[config.mk]
export PLATFORM = ihp-sg13g2
export DESIGN_NAME = bubble_issue_ctrl
export DESIGN_NICKNAME = d
export VERILOG_FILES = /design/src/rtl/bubble_issue_ctrl_pkg.sv /design/src/rtl/bubble_issue_ctrl.sv
export SDC_FILE = /design/constraint.sdc
export NUM_CORES = 1
export LEC_CHECK = 0
export BUFFER_PORTS_ARGS = -buffer_cell sg13g2_buf_4
export CAP_MARGIN = 25
export CORE_MARGIN = 24
export CORE_UTILIZATION = 50
export DETAILED_ROUTE_END_ITERATION = 16
export PLACE_DENSITY = 0.76
export SLEW_MARGIN = 20
export SYNTH_ARGS = -nofsm -noshare
export SYNTH_HDL_FRONTEND = slang
export SYNTH_SLANG_ARGS = --single-unit
[constraint.sdc]
create_clock -name clk -period 3.6 [get_ports clk]
set_input_delay 0.72 -clock clk [delete_from_list [all_inputs] [get_ports clk]]
set_output_delay 0.72 -clock clk [all_outputs]
set_load 0.02 [all_outputs]
[src/rtl/bubble_issue_ctrl_pkg.sv]
// Shared definitions for the decode-to-execute bubble issue controller.
package bubble_issue_ctrl_pkg;

  // Width of the bubble request coming from decode hazard logic
  localparam int unsigned BUBBLE_W = 2;

  // addi x0, x0, 0
  localparam logic [31:0] NOP_ENC = 32'h0000_0013;

  typedef enum logic [0:0] {
    StIdle = 1'b0,
    StHold = 1'b1
  } state_e;

  // Requests of 3 are not legal from decode; saturate them to the 2-cycle maximum
  function automatic logic [BUBBLE_W-1:0] clamp_bubble(input logic [BUBBLE_W-1:0] req);
    return (req == 2'd3) ? 2'd2 : req;
  endfunction

endpackage

[src/rtl/bubble_issue_ctrl.sv]
// ID/EX pipeline register with load-use bubble insertion, flush and memory-stall freeze.
module bubble_issue_ctrl
  import bubble_issue_ctrl_pkg::*;
#(
  parameter logic [31:0] NOP_INSTR = NOP_ENC,
  parameter int unsigned PERF_W    = 32
) (
  input  logic                clk,
  input  logic                rst_n,
  input  logic                id_valid,
  input  logic [31:0]         id_instr,
  input  logic [31:0]         id_pc,
  input  logic [BUBBLE_W-1:0] id_bubble,
  input  logic                mem_stall,
  input  logic                redirect,
  output logic                if_stall,
  output logic [31:0]         ex_instr,
  output logic [31:0]         ex_pc,
  output logic                ex_valid,
  output logic [PERF_W-1:0]   bubble_count
);

  state_e              state_q;
  logic [BUBBLE_W-1:0] cnt_q;
  logic [31:0]         hold_instr_q;
  logic [31:0]         hold_pc_q;
  logic [BUBBLE_W-1:0] bubble_eff;

  assign bubble_eff = clamp_bubble(id_bubble);

  // Front-end stall: flush releases it, a memory stall forces it, otherwise hold while NOPs remain
  always_comb begin
    if_stall = 1'b0;
    if (redirect) begin
      if_stall = 1'b0;
    end else if (mem_stall) begin
      if_stall = 1'b1;
    end else if (state_q == StHold) begin
      if_stall = (cnt_q != '0);
    end else begin
      if_stall = id_valid && (bubble_eff != '0);
    end
  end

  // Issue FSM together with the ID/EX register and the bubble counter
  always_ff @(posedge clk or negedge rst_n) begin
    if (!rst_n) begin
      state_q      <= StIdle;
      cnt_q        <= '0;
      hold_instr_q <= NOP_INSTR;
      hold_pc_q    <= '0;
      ex_instr     <= NOP_INSTR;
      ex_pc        <= '0;
      ex_valid     <= 1'b0;
      bubble_count <= '0;
    end else if (redirect) begin
      // Any held instruction is on the wrong path; drop it without counting
      ex_instr <= NOP_INSTR;
      ex_valid <= 1'b0;
      state_q  <= StIdle;
      cnt_q    <= '0;
    end else if (!mem_stall) begin
      unique case (state_q)
        StIdle: begin
          if (!id_valid) begin
            ex_instr <= NOP_INSTR;
            ex_valid <= 1'b0;
          end else if (bubble_eff == '0) begin
            ex_instr <= id_instr;
            ex_pc    <= id_pc;
            ex_valid <= 1'b1;
          end else begin
            ex_instr     <= NOP_INSTR;
            ex_valid     <= 1'b0;
            hold_instr_q <= id_instr;
            hold_pc_q    <= id_pc;
            cnt_q        <= bubble_eff - 2'd1;
            state_q      <= StHold;
            bubble_count <= bubble_count + PERF_W'(1);
          end
        end
        StHold: begin
          if (cnt_q != '0) begin
            ex_instr     <= NOP_INSTR;
            ex_valid     <= 1'b0;
            cnt_q        <= cnt_q - 2'd1;
            bubble_count <= bubble_count + PERF_W'(1);
          end else begin
            // Decode's copy of this instruction is not re-evaluated; the hazard is already covered
            ex_instr <= hold_instr_q;
            ex_pc    <= hold_pc_q;
            ex_valid <= 1'b1;
            state_q  <= StIdle;
          end
        end
        default: state_q <= StIdle;
      endcase
    end
  end

endmodule

# After elaboration in Yosys (flattened, before gate mapping)
# Index checks and enable logic that the tools add are counted.
word_totals:
  regBits: 164
  input_bits: 71
  out_inout_bits: 98
  word_cells: 69
op_classes:
  addsub: 3
  n_eq_ne: 10
  muxes: 36
  n_bitwise: 4
  n_reduce_logical: 8
ops:
  columns: ["cell", "count"]
  rows:
  - ["32-bit two-way mux", 11]
  - ["32-bit one-hot mux with 2 select lines", 3]
  - ["32-bit by 1-bit adder with 32-bit output (second input constant)", 1]
  - ["5-bit AND reduction", 3]
  - ["1-bit two-way mux", 13]
  - ["2-bit two-way mux", 6]
  - ["2-bit != test (second input constant)", 4]
  - ["3-bit != test (second input constant)", 2]
  - ["2-bit by 1-bit != test with 1-bit output (second input constant)", 2]
  - ["1-bit NOT", 4]
  - ["1-bit one-hot mux with 2 select lines", 2]
  - ["2-bit one-hot mux with 2 select lines", 1]
  - ["4-bit AND reduction", 1]
  - ["2-bit nonzero test", 2]
  - ["2-bit by 1-bit subtractor with 2-bit output (second input constant)", 2]
  - ["3-bit by 2-bit != test with 1-bit output (second input constant)", 1]
  - ["2-bit == test (second input constant)", 1]
  - ["2-bit zero test", 1]
  - ["1-bit logical AND", 1]

# Longest topological paths before layout
# Gate-level depths: netlist of run 1.
logic_depth:
  depth_word: 8
  depth_mapped: 8
  ltp_nobuf: 5

# Worst setup path after synthesis of run 1
# Ideal clock, no wire load.
synth_timing:
  kind: "input to output"
  from: "input port id_bubble[0]"
  to: "output port if_stall"
  t_arrival_ps: 1198
  t_required_ps: 2880
  path_slack_ps: 1682
  cell_stages: 4
  n_path_buf: 1
  cell_sequence: "o21ai_1 -> mux2_1 -> buf_1 -> a21oi_1"
synth_between:
  elab_chain_cells: 7
synth_lines:
  columns: ["item", "line_no", "text"]
  rows:
  - ["start, declared", "bubble_issue_ctrl.sv:13", "input logic [BUBBLE_W-1:0] id_bubble,"]
  - ["2-bit == test", "bubble_issue_ctrl_pkg.sv:17", "return (req == 2'd3) ? 2'd2 : req;"]
  - ["2-bit two-way mux *", "bubble_issue_ctrl_pkg.sv:17", null]
  - ["2-bit nonzero test *", "bubble_issue_ctrl.sv:41", "if_stall = id_valid && (bubble_eff != '0);"]
  - ["1-bit logical AND *", "bubble_issue_ctrl.sv:41", null]
  - ["1-bit two-way mux *", "bubble_issue_ctrl.sv:38", "end else if (state_q == StHold) begin"]
  - ["1-bit two-way mux *", "bubble_issue_ctrl.sv:36", "end else if (mem_stall) begin"]
  - ["1-bit two-way mux *", "bubble_issue_ctrl.sv:34", "if (redirect) begin"]
  - ["end, declared", "bubble_issue_ctrl.sv:16", "output logic if_stall,"]
# Every way passes the cells marked *; elsewhere a longest branch is shown, timed or not.

# Worst setup path after layout of run 1
# Ends and elaborated chain as after synthesis.

==> reports/results.tsv, run 1 <==
metric	value	unit
status	finished, violations left	
violations	fanout limit	
path_buf_inv	2	
post-route-period-util	0.581	
crit_path_top_delay_cell	mux2_1	
area_growth	31.5	%
grt_max_degree	17	
crit_arrival	1370	ps
p_leak	0.679	uW
via_count	5556	
power.switching	1030	uW
ys_ff_latch	164	
wl_metal2	16.0	mm
cts.sinks	164	
ant_nets	0	
drt_iter0_drc	255	
grtUsageTotal	0.0853	
syn_area	13100	um^2
grt_pass1_wl	43.5	mm
synth_warnings	1	
drt-vias-per-instance	6.28	
grt_pass1_vias	5943	
core-area	25700	um^2
clkTransAtPathRegs	20	ps
p_seq_frac	0.540	
synth_most_common_cell	dfrbpq_1	
drive_above_1_share	0.256	
drv_fanout	1	
die_w	210	um
grt_setup_unrepaired	no	
netlist.area_leader.share	0.612	
fin_util	0.672	
wl	28.4	mm
worstRegToRegCells	5	
drv_slew	0	
hold_buffers	0	
start_kind	input pin	
wl_metal4	414	um
cp-end-kind	output pin	
row_count	42	
route.detailed.drc	0	
nNetsFinal	954	
min_period	2090	ps
port_buffers	168	
die_h	210	um
cts_tree	built	
cp.required	2880	ps
die_area	44100	um^2
synth_flop_cell	dfrbpq_1	
p_clk_frac	0.344	
start_util	0.511	
min-delay-path-class	flip-flop to flip-flop	
clk_path_buf_depth	3	
switching_share	0.185	
fin_skew	7.55	ps
tns	0	ps
critical_path_class	input pin to output pin	
cts_resized	0	
crit_chain	buf_4 -> o21ai_1 -> mux2_1 -> a21oi_1 -> buf_4	
taps	0	
synth_common_cells	164 x dfrbpq_1, 77 x nor2_1, 69 x a21oi_1, 63 x mux2_1, 38 x buf_1	
critPathTopFamily	multiplexers	
post-cts-setup-buffers	0	
num_antenna_cells	0	
first_pass_iters	4	
worstMarginPinSlew	584	ps
ir_worst_vdd	2650	uV
cts-buffers-inserted	49	
wl_metal3	12.0	mm
internal_power	4530	uW
synth_area_leader_cell	dfrbpq_1	
yosysSeqAreaShare	0.612	
holdPathStages	1	
max_freq	0.479	GHz
io_pins	169	
syn_nets	703	
wire_per_inst	32.1	um
hpwl	22.4	mm
maxCapViolCount	0	
cp_num_cells	5	
root_buffer	buf_8	
power_density	322	nW/um^2
clk_latency	370	ps
place_congestion	0.551	
routed.top_layer	Metal5	
combPwrFrac	0.116	
slowest_delay	230	ps
crit_top_cell	buf_4	
finalHoldViolCount	0	
synthTopCellsByArea	dfrbpq_1 61%, mux2_1 8.7%, a21oi_1 4.8%	
finalPower	5560	uW
grt.overflow.total	0	
fill_cells	1141	
cp_max_fo	6	
synth.distinct_cells	27	
antenna_found_initial	0	
maxSlewHeadroom	0.767	
syn_avg_cell_area	20.8	um^2
htreeDepth	5	
finalSetupViolCount	0	
synth_cells	632	
==> flip-flops by register name, summed over array words and instances, names as in the netlist <==
name / cells
bubble_count: 32
ex_valid: 1
cnt_q: 2
hold_pc_q: 32
state_q: 1
hold_instr_q: 32
ex_instr: 32
ex_pc: 32
==> cells by family after synthesis <==
| logic type | share of synthesized area |
|---|---|
| AO/OA/AOI/OAI | 0.0874 |
| XOR/XNOR | 0.0354 |
| buffers and inverters | 0.0367 |
| flip-flops | 0.612 |
| multiplexers | 0.0871 |
| AND/OR/NAND/NOR | 0.141 |
==> metrics by stage <==
| step | cells | setup WS [ps] | hold WS [ps] | cell area [um^2] |
|---|---|---|---|---|
| after floorplan | 632 | 1680 | 264 | 13100 |
| after global placement | 832 | 1260 | 276 | 15700 |
| after detailed placement | 832 | 1210 | 276 | 15700 |
| after CTS | 885 | 1500 | 288 | 17300 |
| after global routing | 885 | 1470 | 299 | 17300 |
| final | 885 | 1510 | 281 | 17300 |
==> cell type report <==
type | count | area [um^2] | area share
clock inverter | 4 | 21.8 | 0.00126
sequential | 164 | 8030 | 0.466
clock buffer | 49 | 1500 | 0.0872
multi-input combinational | 407 | 4600 | 0.267
inverter | 12 | 65.3 | 0.00379
timing repair buffer | 249 | 3030 | 0.175
==> power by group through the flow <==
stage | Combinational [uW] | Clock, uW | Sequential, uW
global placement | 629 | 0 | 3010
detailed placement | 651 | 0 | 3020
floorplan | 239 | 0 | 3060
CTS | 654 | 1930 | 3000
finish | 645 | 1910 | 3000
global route | 700 | 2020 | 3030
==> final timing paths <==
| path | from | end | slack, ps |
|---|---|---|---|
| setup / recovery | id_bubble[0] | if_stall | 1510 |
| hold / removal | bubble_count[31] | bubble_count[31] | 280 |
| setup reg to reg | state_q | hold_instr_q[2] | 1890 |
| hold reg to reg | bubble_count[31] | bubble_count[31] | 280 |
| max in group asynchronous | rst_n | hold_instr_q[13] | 2210 |
| min in group asynchronous | rst_n | bubble_count[16] | 560 |
==> routing by layer <==
| metal | vias to the layer above | global-route usage |
|---|---|---|
| Metal2 | 2630 | 0.223 |
| Metal3 | 73 | 0.128 |
| Metal4 | 2 | 0.000689 |
| Metal1 | 2851 | - |
| Metal5 | - | 0 |
==> worst reg2reg max path, delay by kind of cell (launching register included) <==
kind	cells	stage delay, ps
and+or+nand+nor	2	590
buffers and inverters	2	560
DFF	1	240
muxes	1	210
==> placed cells by master, fill, tap and decap left out, types with 11 or more instances in the layout <==
cell	Yosys	routed
buf_4	2	168
nand2_1	12	12
nand4_1	11	11
mux2_1	63	63
a221oi_1	32	32
buf_16	0	16
xor2_1	13	13
a21oi_1	69	69
inv_1	12	16
buf_8	2	33
nor2_1	77	77
xnor2_1	19	19
dfrbpq_1	164	164
nor3_1	37	37
buf_1	38	80
nor2b_1	34	34
(Power assumes the default switching activity.)
==> inputs of run 2 (changes only) <==
- CORE_UTILIZATION: 50 -> 49
- PLACE_DENSITY: 0.76 -> 0.78
- clock period: 3.6 -> 1.7 ns (I/O delays scaled with it)
==> reports/results.tsv, run 2 (synthesis results as in run 1) <==
metric	value	unit
min_from	id_instr[4]	
violations	fanout limit	
post-route-period-util	0.918	
port_buffers	168	
hold_slack	131	ps
fin_ws	139	ps
fin_util	0.672	
via_count	5650	
r2r_setup_slack	260	ps
power_density	675	nW/um^2
nNetsFinal	970	
io_pins	169	
place_congestion	0.541	
maxSlewHeadroom	0.872	
clkTransAtPathRegs	30	ps
crit_chain	nor2_1 -> mux2_1 -> a21oi_2 -> buf_4	
dp.cells	848	
crit_path_top_delay_cell	mux2_1	
wire_per_inst	30.6	um
clk_latency	370	ps
max_freq	0.641	GHz
drv_slew	0	
route.detailed.drc	0	
cts.sinks	164	
root_buffer	buf_8	
finalNonFillerCells	901	
row_count	42	
drive_above_1_share	0.264	
status	finished, violations left	
antenna_found_initial	0	
min-delay-path-class	input pin to flip-flop	
ant_nets	0	
reg2reg_to	bubble_count[16]	
final_common_cell	buf_4	
grt_pass1_wl	42.7	mm
core-area	25900	um^2
drt_iter0_drc	402	
whs_endpoint	hold_instr_q[4]	
critical_path_class	flip-flop to output pin	
reg2reg_from	bubble_count[0]	
drv_fanout	1	
clk_path_buf_depth	3	
cts-buffers-inserted	49	
wl	27.6	mm
p_leak	0.680	uW
grt_setup_unrepaired	no	
start_kind	flip-flop	
cts_tree	built	
ir_worst_vdd	17400	uV
num_antenna_cells	0	
drt-vias-per-instance	6.27	
die_w	212	um
tns	0	ps
holdPathStages	2	
grtUsageTotal	0.0826	
maxCapViolCount	0	
finalSetupViolCount	0	
taps	0	
fin_skew	7.16	ps
layout_common_cells	169 x buf_4, 164 x dfrbpq_1, 86 x buf_1	
die_h	212	um
min_period	1560	ps
grt.overflow.total	0	
start_util	0.506	
area_growth	32.8	%
grt_pass1_vias	6003	
worstRegToRegCells	5	
first_pass_iters	4	
crit_arrival	1220	ps
htreeDepth	5	
cp-end-kind	output pin	
worstMarginPinSlew	321	ps
slowest_delay	260	ps
cp.required	1360	ps
finalHoldViolCount	0	
post-place-ws	107	ps
die_area	44800	um^2
hpwl	21.7	mm
cp_max_fo	6	
grt_max_degree	17	
-- run 2: where the power goes --
group / internal [uW] / switching (uW) / total [uW]
Combinational: 727 / 641 / 1370
Sequential: 6080 / 275 / 6350
Clock: 2790 / 1250 / 4040
Total: 9600 / 2170 / 11800
-- run 2: cell type report --
class | count | area (um^2)
multi-input combinational | 407 | 4610
inverter | 12 | 65.3
clock inverter | 4 | 21.8
fill | 1190 | 8490
sequential | 164 | 8030
timing repair buffer | 265 | 3180
clock buffer | 49 | 1500
-- run 2: worst max-delay path, delay by kind of cell (launching register included) --
| kind | cells | cell delay [ps] |
|---|---|---|
| muxes | 1 | 260 |
| DFF | 1 | 200 |
| and+or+nand+nor | 1 | 140 |
| AOI/OAI and AO/OA | 1 | 140 |
| buffers and inverters | 1 | 110 |
-- run 2: worst max path at each step --
stage	from	endpoint	slack [ps]	depth (start not counted)
final	cnt_q[0]	if_stall	140	4
after global routing	cnt_q[0]	if_stall	20	4
after CTS	state_q	if_stall	50	3
after detailed placement	mem_stall	bubble_count[31]	110	7
after global placement	redirect	bubble_count[31]	150	7
after floorplan	redirect	hold_instr_q[10]	400	7
-- run 2: metal layers --
layer   up-vias  GRT usage  routed length [um]
Metal1     2897          -                   -
Metal2     2641      0.217               15200
Metal3      112      0.123               11700
Metal4        0          0                 731
Metal5        -          0                   0
-- run 2: repair_timing --
item	in CTS	in global routing
setup buffers	0	0
gates resized for setup	0	1
hold buffers	0	0
setup endpoints to repair	0	1
-- run 2: metrics by stage --
stage | total power, uW | cell area [um^2]
finish | 11800 | 17400
global route | 12200 | 17400
CTS | 11800 | 17400
detailed placement | 7770 | 15900
global placement | 7710 | 15900
floorplan | 6980 | 13100
